### config.mk
export PLATFORM = asap7
export DESIGN_NAME = fsb_ctl
export DESIGN_NICKNAME = d
export VERILOG_FILES = /design/src/rtl/fsb_pkg.sv /design/src/rtl/fsb_wscnt.sv /design/src/rtl/fsb_ctl.sv
export SDC_FILE = /design/constraint.sdc
export NUM_CORES = 1
export LEC_CHECK = 0
export BUFFER_PORTS_ARGS = -buffer_cell BUFx2_ASAP7_75t_R
export CAP_MARGIN = 20
export CORE_MARGIN = 1
export CORE_UTILIZATION = 45
export CORNER = BC
export CTS_CLUSTER_SIZE = 24
export DETAILED_ROUTE_END_ITERATION = 12
export PLACE_DENSITY = 0.67
export SYNTH_ARGS = -nofsm -noshare
export SYNTH_HDL_FRONTEND = slang
export SYNTH_SLANG_ARGS = --single-unit
### constraint.sdc
# times in ps, capacitances in fF
create_clock -name CLK -period 190 [get_ports CLK]
set_input_delay 19 -clock CLK [delete_from_list [all_inputs] [get_ports CLK]]
set_output_delay 19 -clock CLK [all_outputs]
set_load 5 [all_outputs]
### src/rtl/fsb_pkg.sv
// fsb_ctl shared types: bus-cycle FSM states and default timing constants.
// Imported by the controller and its wait-state counter.
package fsb_pkg;

  typedef enum logic [3:0] {
    ST_IDLE,
    ST_RAMWAIT,
    ST_ROMWAIT,
    ST_IOFLUSH,
    ST_IOWAIT,
    ST_ACK,
    ST_VPA,
    ST_BERR,
    ST_HOLD
  } fsb_state_t;

  localparam int unsigned RAM_WS_DEF  = 1;
  localparam int unsigned ROM_WS_DEF  = 2;
  localparam int unsigned TIMEOUT_DEF = 255;

endpackage

### src/rtl/fsb_wscnt.sv
// Wait-state / timeout counter for fsb_ctl.
// Cleared while idle; saturates at 255 so it never wraps.
module fsb_wscnt
  import fsb_pkg::*;
#(
  parameter int unsigned TIMEOUT = TIMEOUT_DEF
) (
  input  logic       clk,
  input  logic       rst_n,
  input  logic       clr,
  input  logic       en,
  input  logic [7:0] ws,
  output logic       ws_done,
  output logic       tmo
);

  logic [7:0] cnt;
  logic [8:0] nxt;

  // nxt is the number of wait cycles completed at the coming edge
  assign nxt     = {1'b0, cnt} + 9'd1;
  assign ws_done = nxt >= {1'b0, ws};
  assign tmo     = en && (nxt == 9'(TIMEOUT));

  always_ff @(posedge clk or negedge rst_n) begin
    if (!rst_n) begin
      cnt <= '0;
    end else if (clr) begin
      cnt <= '0;
    end else if (en && cnt != 8'hff) begin
      cnt <= cnt + 8'd1;
    end
  end

endmodule

### src/rtl/fsb_ctl.sv
// 68k front-side-bus cycle controller: wait states, posted IO writes,
// IO read handshake, autovector and bus-error generation.
module fsb_ctl
  import fsb_pkg::*;
#(
  parameter int unsigned RAM_WS  = RAM_WS_DEF,
  parameter int unsigned ROM_WS  = ROM_WS_DEF,
  parameter int unsigned TIMEOUT = TIMEOUT_DEF
) (
  input  logic CLK,
  input  logic nRES,
  input  logic BACT,
  input  logic nWE,
  input  logic RAMCS,
  input  logic ROMCS,
  input  logic IOCS,
  input  logic IACS,
  input  logic IOPWCS,
  input  logic RAMReady,
  input  logic IODONE,
  output logic nDTACK,
  output logic nVPA,
  output logic nBERR,
  output logic IORDREQ,
  output logic IOWRREQ
);

  fsb_state_t state_q, state_d;

  logic wr_q;
  logic armed_q;
  logic pw_q;
  logic post;
  logic pw_in;
  logic ws_done;
  logic tmo;
  logic cnt_en;
  logic [7:0] ws_sel;

  logic sel_ia, sel_io, sel_rom, sel_ram, sel_none;

  // one-hot priority decode: IACS > IOCS > ROMCS > RAMCS
  assign sel_ia   = IACS;
  assign sel_io   = !IACS && IOCS;
  assign sel_rom  = !IACS && !IOCS && ROMCS;
  assign sel_ram  = !IACS && !IOCS && !ROMCS && RAMCS;
  assign sel_none = !IACS && !IOCS && !ROMCS && !RAMCS;

  assign pw_in = IOPWCS && !nWE;

  assign cnt_en = (state_q == ST_RAMWAIT) || (state_q == ST_ROMWAIT) ||
                  (state_q == ST_IOFLUSH) || (state_q == ST_IOWAIT);

  assign ws_sel = (state_q == ST_ROMWAIT) ? 8'(ROM_WS) : 8'(RAM_WS);

  fsb_wscnt #(
    .TIMEOUT (TIMEOUT)
  ) u_wscnt (
    .clk     (CLK),
    .rst_n   (nRES),
    .clr     (state_q == ST_IDLE),
    .en      (cnt_en),
    .ws      (ws_sel),
    .ws_done (ws_done),
    .tmo     (tmo)
  );

  always_ff @(posedge CLK or negedge nRES) begin
    if (!nRES) begin
      state_q <= ST_IDLE;
      wr_q    <= 1'b0;
      armed_q <= 1'b0;
      pw_q    <= 1'b0;
    end else begin
      state_q <= state_d;
      // a completion and a new post in one cycle leave the buffer full
      if (post) begin
        wr_q <= 1'b1;
      end else if (IODONE) begin
        wr_q <= 1'b0;
      end
      if (!BACT) begin
        armed_q <= 1'b1;
      end
      if (state_q == ST_IDLE) begin
        pw_q <= pw_in;
      end
    end
  end

  always_comb begin
    state_d = state_q;
    post    = 1'b0;
    unique case (state_q)
      ST_IDLE: begin
        if (armed_q && BACT) begin
          unique case (1'b1)
            sel_ia:   state_d = ST_VPA;
            sel_io: begin
              if (pw_in && (!wr_q || IODONE)) begin
                state_d = ST_ACK;
                post    = 1'b1;
              end else begin
                state_d = ST_IOFLUSH;
              end
            end
            sel_rom:  state_d = ST_ROMWAIT;
            sel_ram:  state_d = ST_RAMWAIT;
            sel_none: state_d = ST_BERR;
          endcase
        end
      end
      ST_IOFLUSH: begin
        if (!BACT) begin
          state_d = ST_IDLE;
        end else if (pw_q && IODONE) begin
          state_d = ST_ACK;
          post    = 1'b1;
        end else if (!pw_q && (!wr_q || IODONE)) begin
          state_d = ST_IOWAIT;
        end else if (tmo) begin
          state_d = ST_BERR;
        end
      end
      ST_IOWAIT: begin
        if (!BACT) begin
          state_d = ST_IDLE;
        end else if (IODONE) begin
          state_d = ST_ACK;
        end else if (tmo) begin
          state_d = ST_BERR;
        end
      end
      ST_RAMWAIT: begin
        if (!BACT) begin
          state_d = ST_IDLE;
        end else if (ws_done && RAMReady) begin
          state_d = ST_ACK;
        end else if (tmo) begin
          state_d = ST_BERR;
        end
      end
      ST_ROMWAIT: begin
        if (!BACT) begin
          state_d = ST_IDLE;
        end else if (ws_done) begin
          state_d = ST_ACK;
        end
      end
      ST_ACK: begin
        state_d = BACT ? ST_HOLD : ST_IDLE;
      end
      ST_HOLD, ST_VPA, ST_BERR: begin
        if (!BACT) begin
          state_d = ST_IDLE;
        end
      end
      default: state_d = ST_IDLE;
    endcase
  end

  // strobes follow BACT so they release in the cycle the CPU ends the bus cycle
  assign nDTACK  = !(BACT && ((state_q == ST_ACK) || (state_q == ST_HOLD)));
  assign nVPA    = !(BACT && (state_q == ST_VPA));
  assign nBERR   = !(BACT && (state_q == ST_BERR));
  assign IORDREQ = (state_q == ST_IOWAIT);
  assign IOWRREQ = wr_q;

endmodule
**Word-level counts from Yosys, hierarchy flattened**

Index checks and enable logic that the tools add are counted.

- ROM bits: 0
- Latch bits: 0
- Memories kept: 0
- Flip-flop bits (word level): 15
- Memory bits (writable): 0

- Shifts and indexed selects: 0
- Reductions and logical operators: 37
- Multiply operators: 0
- Bitwise gates (word level): 0
- Muxes and demuxes: 27
- Add/sub/neg operators: 2
- Div/mod/pow operators: 0
- Magnitude comparators: 1
- Eq/ne operators: 13

Operator list:

| cell | number |
|---|---|
| $mux 4 | 13 |
| $pmux 4 s7 | 1 |
| $pmux 4 s5 | 1 |
| $logic_and 1x1->1 | 17 |
| $eq 4x3->1 const B | 4 |
| $mux 8 | 2 |
| $logic_not 1->1 | 10 |
| $add 8x1->9 const B | 1 |
| $eq 9x8->1 const B | 1 |
| $ge 9x2->1 | 1 |
| $add 8x1->8 const B | 1 |
| $eq 4x2->1 const B | 2 |
| $ne 8x8->1 const B | 1 |
| $mux 1 | 7 |
| $logic_or 1x1->1 | 5 |
| $eq 4x1->1 const B | 1 |
| $eq 4x4->1 const B | 1 |
| $logic_not 4->1 | 1 |
| $ne 2x2->1 const B | 2 |
| $reduce_bool 2->1 | 2 |
| $mux 3 | 1 |
| $ne 3x3->1 const B | 1 |
| $reduce_and 3->1 | 1 |
| $reduce_or 3->1 | 1 |
| 2 further kinds | 2 |

**Depth between registers and ports, before layout**

Gate-level depths: netlist of run 1.

- Word-level depth: 10
- Depth in mapped cells: 7
- Gate-level depth less buffers: 6

**Cells and area by module**

From an unflattened synthesis of run 1, not the netlist that was laid out.

- Cells, all modules: 191
- Area, all modules: 22.278 sq um

By module, submodules not included:

| module | seq. area each (sq um) | times used | area each (sq um) | cells an instance |
|---|---|---|---|---|
| fsb_ctl | 2.654 | 1 | 11.168 | 100 |
| fsb_wscnt | 3.033 | 1 | 11.110 | 91 |

**Worst setup path before layout of run 1**

No wires, ideal clock.

- Path kind: register -> register
- From: register u_wscnt.cnt[3]
- To: register state_q[0]
- Path buffers: 1
- Clock period less this slack: 215.6 ps
- Required time: 175.3 ps
- Arrival: 200.9 ps
- Setup slack: -25.6 ps
- Stages on the path, launching flop included: 8
- Path through: DFFASRHQNx1 BUFx6f OR5x1 XOR2x2 AND4x2 OA21x2 OR4x1 OA21x2

- Longest elaborated chain between the ends: 8
- Elaborated cells between the ends (all ways): 16
- Those cells by class: add/sub: 1; order compare: 1; eq/ne: 2; mux: 9; reduce/logical: 3

Ends and longest elaborated chain:

| element | line | source |
|---|---|---|
| from (decl) | fsb_wscnt.sv:17 | `logic [7:0] cnt;` |
| from (signal assigned) | fsb_wscnt.sv:31 | `cnt <= cnt + 8'd1;` |
| $add 8x1->9 * | fsb_wscnt.sv:21 | `assign nxt = {1'b0, cnt} + 9'd1;` |
| parallel branches: the longest is 7 deep, another holds $ge 9x2->1 | -- |  |
| to (signal assigned) | fsb_ctl.sv:75 | `state_q <= state_d;` |
| to (decl) | fsb_ctl.sv:28 | `fsb_state_t state_q, state_d;` |

Every way passes the cells marked *.
A chain may end at the register's enable or synchronous reset.

**Final worst setup path of run 1**

- From: register u_wscnt.cnt[1]
- To: register state_q[2]

The elaborated chain is that of the path after synthesis.

==> impl.org, run 1 <==
** STA
- Of the available clock period, the critical path in the final layout requires 114%.
- Setup TNS after final layout :: -164 ps
- Worst-Margin Slew :: 50.3 ps
- The smallest clock period supported by the final layout is computed as 217 ps.
- Setup slack on the critical path of the routed design comes to -27.0 ps.
- The final max-slew violation count was 0.
- Worst Hold Margin :: 0.130 ps
- Final setup violation count :: 10
- Clock Skew :: 2.48 ps
- Measured against its own limit, the worst slew margin works out to 84.3%.
- Final Hold Viols :: 0
- Setup repair after global routing could not meet its margin everywhere.
- Based on the critical path, the design can be clocked at up to 4610 MHz.

** Pwr
- Clock network fraction of design power :: 7.3%
- In this run the power spent charging and discharging nets is 0.379 mW.
- Leakage :: 18.1 nW
- Sequential cells burn 16.7% of the power.
- For this design the ratio of total power to cell area is 34500 nW/µm².
- Net switching is 40.6% of the power.
- Total power for the finished layout comes to 0.935 mW.
- Internal power :: 0.555 mW
- Combinational logic burns 76.1% of the power.
- Worst-case vdd ir drop :: 6070 µV

** Worst setup path
- In this run the critical register-to-register path is launched from u_wscnt.cnt[1].
- Worst setup SP type :: flip-flop
- Worst-case register-to-register setup slack :: -27 ps
- Critical path data required time :: 209 ps
- At the worst endpoint, the arrival time is 236 ps.
- The worst register-to-register path ends at state_q[2].
- Crit path capture type :: flip-flop
- Top fanout value on the critical path :: 6
- Number of cell instances on the worst register-to-register path :: 6
- The worst setup path is of the reg -> reg kind.

** Clock tree
- Clock-pin slew was measured on the worst setup and hold paths at 21 ps.
- The tree built by TritonCTS fans out to 15 sinks.
- Bufs on Longest Clock Path :: 2
- TritonCTS clock tree :: done
- The tree is rooted in a BUFx2_ASAP7_75t_R.
- Clock H-tree levels :: 1
- Clock tree synthesis inserted a total of 3 buffers.
- Clock latency on the worst-skew pair, taken at its later pin, is 32 ps.

** Outcome
- The final reports fail on setup timing.
- Run status :: finished, violations left

** Finish
- Flip-flop and latch area :: 5.69 µm²
- Summing all multi-input logic gate instances after layout gives 12.5 µm².
- Counting the fill cells in the layout gives 238.
- The area growth from synthesis to layout is 32.2%.
- Final Core Density :: 62.4%
- Share of cells above drive strength 1 :: 50.2%
- Once layout is done, the placed cells without fillers occupy 27.1 µm².
- Count of nets after finishing :: 241
- Number of antenna cells inserted :: 0

** Detailed routing
- In the routed layout, each cell is associated on average with a via count of 6.23.
- First drt pass iteration count :: 2
- After the first detailed-routing iteration, the DRC count stood at 24.
- Dividing the detail-routed wire length by the instance count gives 1.61 µm.
- ANT nets after route :: 0
- Final WL :: 447 µm
- Routed vias :: 1727
- Number of design rule violations left after detail routing :: 0

** Global routing
- Entering global routing, the biggest net connects 16 pins.
- The via count of the first global-routing pass was 1635.
- In the global route stage, overall resource usage came out at 7.18%.
- Global-route wire length before repair :: 721 µm
- Leftover overflow at the end of global routing :: 0

** Synthesis
- Number of instances in the synthesized netlist :: 163
- Number of warnings printed during yosys synthesis :: 1
- Synthesis instantiated 37 different standard cells from the library.
- Async set-or-reset flop fraction in the synthesized netlist :: 100%
- Flop and latch count out of synthesis :: 15
- For this run, the leading register cell type out of synthesis is DFFASRHQNx1_ASAP7_75t_R.
- Averaged over all synthesized cells, the footprint is 0.126 µm².
- Cell Area, Synth :: 20.5 µm²
- The share of the Yosys chip area taken by registers is 27.8%.

** Placed design
- GPL Wtd Cong :: 0.508
- Dpl hpwl :: 355 µm
- Area of placed instances :: 25.5 µm²
- Number of buffers inserted by port buffering :: 15

** Floorplanning
- From bottom edge to top edge, the die measures 8.75 µm.
- Pin placement for this block handled 16 I/O pins.
- Chip width :: 8.75 µm
- The initial utilization of the core area, before any placement, comes to 47.2%.
- After floorplanning, the core was divided into 24 placement rows.
- The total area inside the core boundary comes to 43.4 µm².
- The die covers 76.5 µm².

** Flow run
- Max-cap violations :: 0

** Worst hold path
- The path class of the tightest hold or removal check is in -> async.
==> flip-flops by register name (all words and copies together) (netlist names) <==
register / flops
u_wscnt.cnt: 8
state_q: 4
IOWRREQ: 1
armed_q: 1
pw_q: 1
==> how the worst max path moves through the flow <==
stage / from / slack [ps] / cells after the start / to
6_report: u_wscnt.cnt[1] / -27 / 6 / state_q[2]
5_1_grt: u_wscnt.cnt[1] / -29 / 7 / state_q[2]
4_1_cts: u_wscnt.cnt[1] / -26 / 6 / state_q[2]
3_5_place_dp: u_wscnt.cnt[2] / -25 / 7 / state_q[2]
3_3_place_gp: u_wscnt.cnt[2] / -21 / 7 / state_q[2]
2_1_floorplan: u_wscnt.cnt[0] / -24 / 7 / state_q[0]
==> final cells by class <==
class | count | share of cell area [%]
flip-flops and latches | 15 | 21.0
well taps | 48 | 5.17
clock buffers | 4 | 1.08
inverters | 19 | 3.34
repair buffers | 62 | 20.8
tie cells | 15 | 2.42
multi-input cells | 114 | 46.1
==> critical path, cell delays in order (launching register included) <==
cell and delay (ps):
DFFASRHQNx1_ASAP7_75t_R 58, OR4x2_ASAP7_75t_R 40, AO211x2_ASAP7_75t_R 18, AO221x2_ASAP7_75t_R 32
NAND3x2_ASAP7_75t_R 17, OA31x2_ASAP7_75t_R 22, OA21x2_ASAP7_75t_R 16
==> kinds of logic (layout without fill, tap and decap cells) <==
group | after synthesis | after routing | synth area share, %
AND/OR/NAND/NOR | 75 | 75 | 36.3
buffers and inverters | 33 | 85 | 11.6
AO/OA/AOI/OAI | 32 | 32 | 18.6
flip-flops | 15 | 15 | 27.8
XOR/XNOR | 7 | 7 | 5.48
other | 1 | 15 | 0.214
==> through the flow <==
step / instances / setup WS [ps]
6_report: 277 / -27.0
5_1_grt: 277 / -29.1
4_1_cts: 274 / -26.0
3_5_place_dp: 264 / -25.3
3_3_place_gp: 264 / -20.7
2_1_floorplan: 177 / -23.9
==> cells in the final DEF (no fill, tap or decap), types with 2 or more instances in the layout <==
cell type | synthesis | layout
BUFx3_ASAP7_75t_R | 3 | 42
INVx1_ASAP7_75t_R | 19 | 17
BUFx2_ASAP7_75t_R | 4 | 17
DFFASRHQNx1_ASAP7_75t_R | 15 | 15
TIEHIx1_ASAP7_75t_R | 1 | 15
AND3x1_ASAP7_75t_R | 12 | 12
NOR2x1_ASAP7_75t_R | 12 | 11
OA21x2_ASAP7_75t_R | 10 | 10
NAND2x1_ASAP7_75t_R | 9 | 9
AND2x2_ASAP7_75t_R | 9 | 8
OR3x1_ASAP7_75t_R | 7 | 7
AO21x1_ASAP7_75t_R | 7 | 7
BUFx6f_ASAP7_75t_R | 4 | 7
XNOR2x2_ASAP7_75t_R | 5 | 5
AND4x2_ASAP7_75t_R | 4 | 4
OR4x1_ASAP7_75t_R | 3 | 3
AND4x1_ASAP7_75t_R | 3 | 3
OR4x2_ASAP7_75t_R | 3 | 3
OR2x2_ASAP7_75t_R | 3 | 3
OAI21x1_ASAP7_75t_R | 3 | 3
AND5x1_ASAP7_75t_R | 3 | 3
OA211x2_ASAP7_75t_R | 2 | 2
AO32x1_ASAP7_75t_R | 2 | 2
XOR2x2_ASAP7_75t_R | 2 | 2
OR5x1_ASAP7_75t_R | 2 | 2
AOI21x1_ASAP7_75t_R | 2 | 2
OA22x2_ASAP7_75t_R | 2 | 2
NAND3x1_ASAP7_75t_R | 2 | 2
==> Yosys cell counts (2+ instances only) <==
cell type,n,area [µm²]
OR2x2_ASAP7_75t_R,3,0.262
BUFx3_ASAP7_75t_R,3,0.262
OAI21x1_ASAP7_75t_R,3,0.350
BUFx4f_ASAP7_75t_R,2,0.233
OR4x2_ASAP7_75t_R,3,0.350
AO21x1_ASAP7_75t_R,7,0.612
OR5x1_ASAP7_75t_R,2,0.233
AND5x1_ASAP7_75t_R,3,0.350
DFFASRHQNx1_ASAP7_75t_R,15,5.69
OA211x2_ASAP7_75t_R,2,0.233
AND4x1_ASAP7_75t_R,3,0.306
NAND3x1_ASAP7_75t_R,2,0.321
XOR2x2_ASAP7_75t_R,2,0.321
AOI21x1_ASAP7_75t_R,2,0.233
OR3x1_ASAP7_75t_R,7,0.612
NAND2x1_ASAP7_75t_R,9,0.787
AND3x1_ASAP7_75t_R,12,1.05
OA21x2_ASAP7_75t_R,10,1.02
AO32x1_ASAP7_75t_R,2,0.233
INVx1_ASAP7_75t_R,19,0.831
OA22x2_ASAP7_75t_R,2,0.292
AND4x2_ASAP7_75t_R,4,0.467
BUFx6f_ASAP7_75t_R,4,0.583
XNOR2x2_ASAP7_75t_R,5,0.802
NOR2x1_ASAP7_75t_R,12,1.05
OR4x1_ASAP7_75t_R,3,0.306
AND2x2_ASAP7_75t_R,9,0.787
BUFx2_ASAP7_75t_R,4,0.292
==> metal layers <==
| layer | part of all wire (%) | up-vias | routed length, µm | global-route usage (%) |
|---|---|---|---|---|
| M7 | 0 | - | 0 | 0 |
| M1 | - | 680 | - | - |
| M6 | 0 | 0 | 0 | 0 |
| M5 | 2.0 | 0 | 9 | 1.29 |
| M4 | 8.3 | 9 | 37 | 1.61 |
| M3 | 51 | 86 | 228 | 15.3 |
| M2 | 38 | 952 | 172 | 16.3 |
==> what timing repair did <==
action / 4_1_cts / 5_1_grt
endpoints found under the hold margin: 15 / 0
pin swaps: 8 / 6
setup buffers: 6 / 3
resized for setup: 13 / 3
hold buffers: 1 / 0
endpoints found under the setup margin: 12 / 13
==> power by group through the flow <==
stage / sequential, mW / combinational, mW / clock, mW
3_5_place_dp: 0.162 / 0.623 / 0
6_report: 0.156 / 0.711 / 0.0678
5_1_grt: 0.157 / 0.730 / 0.0706
4_1_cts: 0.157 / 0.684 / 0.0690
3_3_place_gp: 0.161 / 0.615 / 0
2_1_floorplan: 0.145 / 0.477 / 0
No activity file was read; power rests on OpenSTA's default activity.
==> inputs of run 2 (changes only) <==
--- a/config.mk
+++ b/config.mk
@@ -12,7 +12,7 @@
 export CORNER = BC
 export CTS_CLUSTER_SIZE = 24
 export DETAILED_ROUTE_END_ITERATION = 12
-export PLACE_DENSITY = 0.67
+export PLACE_DENSITY = 0.66
 export SYNTH_ARGS = -nofsm -noshare
 export SYNTH_HDL_FRONTEND = slang
 export SYNTH_SLANG_ARGS = --single-unit
==> impl.org, run 2 (synthesis gave the netlist of run 1 again) <==
** Outcome
- The run finished, with violations left.
- Failing checks :: setup timing

** Floorplanning
- Die Footprint :: 76.5 µm² (unchanged)
- The vertical extent of the die came to 8.75 µm (unchanged).
- Chip width :: 8.75 µm (unchanged)
- The area of the core is 43.4 µm² (unchanged).
- Std cell rows :: 24 (unchanged)
- The effective utilization at floorplan is 47.2% (unchanged).
- The I/O pin total was 16 (unchanged).

** Clock tree
- The count of clock tree sinks was 15 (unchanged).
- Bufs on Longest Clock Path :: 2 (unchanged)
- The H-tree depth is 1 (unchanged).
- Clk Latency, worst-skew pair :: 32 ps (about the same)
- Root buffer cell :: BUFx2_ASAP7_75t_R
- The number of clock buffers inserted by TritonCTS came to 3 (unchanged).
- TritonCTS built the clock tree.
- Post-CTS clock slew at the launch and capture registers of the worst setup and hold paths :: 20 ps (about the same)

** Placed design
- The setup slack at placement came to -19.7 ps (+5.59 ps).
- GPL Wtd Cong :: 0.511 (+0.67%)
- Placed cell count :: 268 (+1.5%)
- The placement-stage cell area came to 25.8 µm² (+1.1%).
- The half-perimeter wire length of the detailed placement result came to 347 µm (-2.4%).
- Number of buffers inserted by port buffering :: 15 (unchanged)

** STA
- Setup repair after global routing could not meet its margin everywhere.
- The worst slew slack as a fraction of its limit came to 84.0% (-0.33 points).
- The transition at the pin with the smallest max-transition slack was 51.3 ps (+1.04 ps).
- The final max-slew violation count came to 0 (unchanged).
- Max Clock Freq :: 4720 MHz (+2.5%)
- The worst hold slack came to 0.823 ps (+0.693 ps).
- Final setup violation count :: 11 (+1)
- The final count of hold timing violations is 0 (unchanged).
- Min setup slack post-route :: -21.8 ps (+5.20 ps)
- The final period utilization was 111% (-2.7 points).
- The clock tree skew after final layout was 2.13 ps (-0.350 ps).
- The final critical-path required period was 212 ps (-5.20 ps).

** Global routing
- The global router's overall resource usage is 7.33% (+0.15 points).
- The via count of the first global-routing pass was 1680 (+2.8%).
- The largest net degree at the start of global routing is 16 (unchanged).
- Leftover overflow at the end of global routing :: 0 (unchanged)
- Global-route wire length before repair :: 734 µm (+1.8%)

** Detailed routing
- The wire length after detailed routing was 446 µm (-0.22%).
- The number of vias in the routed layout came to 1760 (+1.9%).
- WL/cell :: 1.58 µm (-2.0%)
- The number of detailed-routing iterations run before antenna repair was 2 (unchanged).
- The count of nets left with antenna violations after detail routing was 0 (unchanged).
- The post-route DRC violation count is 0 (unchanged).
- The count of routing violations after the opening detailed-route iteration came to 12 (-50%).
- DR vias/cell :: 6.24 (+0.10%)

** Worst setup path
- The worst setup path is captured at a flip-flop.
- For this design, the slowest cell found on the critical path is DFFASRHQNx1_ASAP7_75t_R.
- The critical path data required time was 210 ps (about the same).
- The worst setup path is of the reg -> reg kind.
- Data arrival, critical path :: 232 ps (-5 ps)
- Top fanout value on the critical path :: 5 (-1)
- Worst setup SP type :: flip-flop
- The stage delay of the slowest cell on the critical path came to 54 ps (-5 ps).
- The critical path goes through BUFx3, OR3x2, OR2x2, AO221x2, NAND3x2, OA31x2, OA21x2.

** Finish
- The count of antenna diodes in the layout was 0 (unchanged).
- Top library cells by usage in the layout, fill and taps aside :: 43 x BUFx3_ASAP7_75t_R, 17 x BUFx2_ASAP7_75t_R, 16 x INVx1_ASAP7_75t_R, 15 x DFFASRHQNx1_ASAP7_75t_R, 15 x TIEHIx1_ASAP7_75t_R
- Most common cell after layout, fill and taps aside :: BUFx3_ASAP7_75t_R
- Max FFs per register :: 8 (unchanged)
- Biggest regs :: u_wscnt.cnt: 8 flops, state_q: 4 flops
- Relative to the synthesized area, the layout overhead comes to 36.4%.
- The proportion of layout cells with a drive suffix above 1 is 53.4% (+3.2 points).
- Post-layout instance count excluding filler cells :: 282 (+1.8%)
- Count of nets after finishing :: 246 (+2.1%)
- Register with the highest flop count :: u_wscnt.cnt
- Layout Cell Area excl Fill :: 27.9 µm² (+3.2%)

** Pwr
- The leakage power of the design is 19.4 nW (+6.8%).
- Cell area power density :: 34500 nW/µm² (-0.14%)
- The worst vdd rail ir drop is 7100 µV (+17%).
- The overall power after layout came to 0.963 mW (+3.1%).

** Flow run
- Max-cap violations :: 0 (unchanged)

** Worst hold path
- The min-delay analysis places its worst path in the category in -> async.
-- run 2: through the flow --
| stage | setup TNS, ps | util (%) |
|---|---|---|
| detailed placement | -108 | 59.5 |
| global placement | -102 | 59.5 |
| floorplan | -114 | - |
| finish | -162 | 64.4 |
| CTS | -142 | 63.2 |
| global route | -212 | 64.4 |
-- run 2: layer usage --
layer | track usage, % | vias up | wire length (µm)
M1 | - | 690 | -
M2 | 16.6 | 961 | 169
M3 | 15.4 | 96 | 226
M4 | 1.34 | 11 | 36
M5 | 2.02 | 2 | 14
M6 | 0 | 0 | 0
M7 | 0 | - | 0
-- run 2: worst max-delay path: cells and delay by family, from the launching register on --
family | cells | cell delay (ps)
compound gates | 3 | 67
buf+inv | 1 | 20
flops | 1 | 54
simple gates | 3 | 58
-- run 2: power breakdown --
part,internal (mW),switching (mW),total [mW]
sequential,0.127,0.0254,0.152
clock,0.0281,0.0401,0.0682
combinational,0.423,0.320,0.743
-- run 2: path summary, 6_finish.rpt --
kind | startpoint | endpoint | slack (ps) | cells past startpoint
worst max-delay path | u_wscnt.cnt[0] | state_q[2] | -22 | 7
worst min-delay path | nRES | u_wscnt.cnt[4] | 0.8 | 2
worst max register to register | u_wscnt.cnt[0] | state_q[2] | -22 | 7
worst min register to register | armed_q | armed_q | 38 | 1
max in group asynchronous | nRES | state_q[1] | 177 | 2
min in group CLK | IOPWCS | pw_q | 8 | 3
-- run 2: final cells by class --
cell class / instances / area [µm²]
fillers: 230 / 15.4
multi-input cells: 114 / 12.7
flip-flops and latches: 15 / 5.69
tie cells: 15 / 0.656
well taps: 48 / 1.40
repair buffers: 67 / 6.28
inverters: 19 / 0.889
clock buffers: 4 / 0.292
-- run 2: timing repair --
item | CTS | global route
resized for setup | 20 | 8
hold endpoints to repair | 15 | 0
hold buffers | 1 | 0
pin swaps | 16 | 6
setup buffers | 7 | 3
cloned | 0 | 0
setup endpoints to repair | 12 | 13
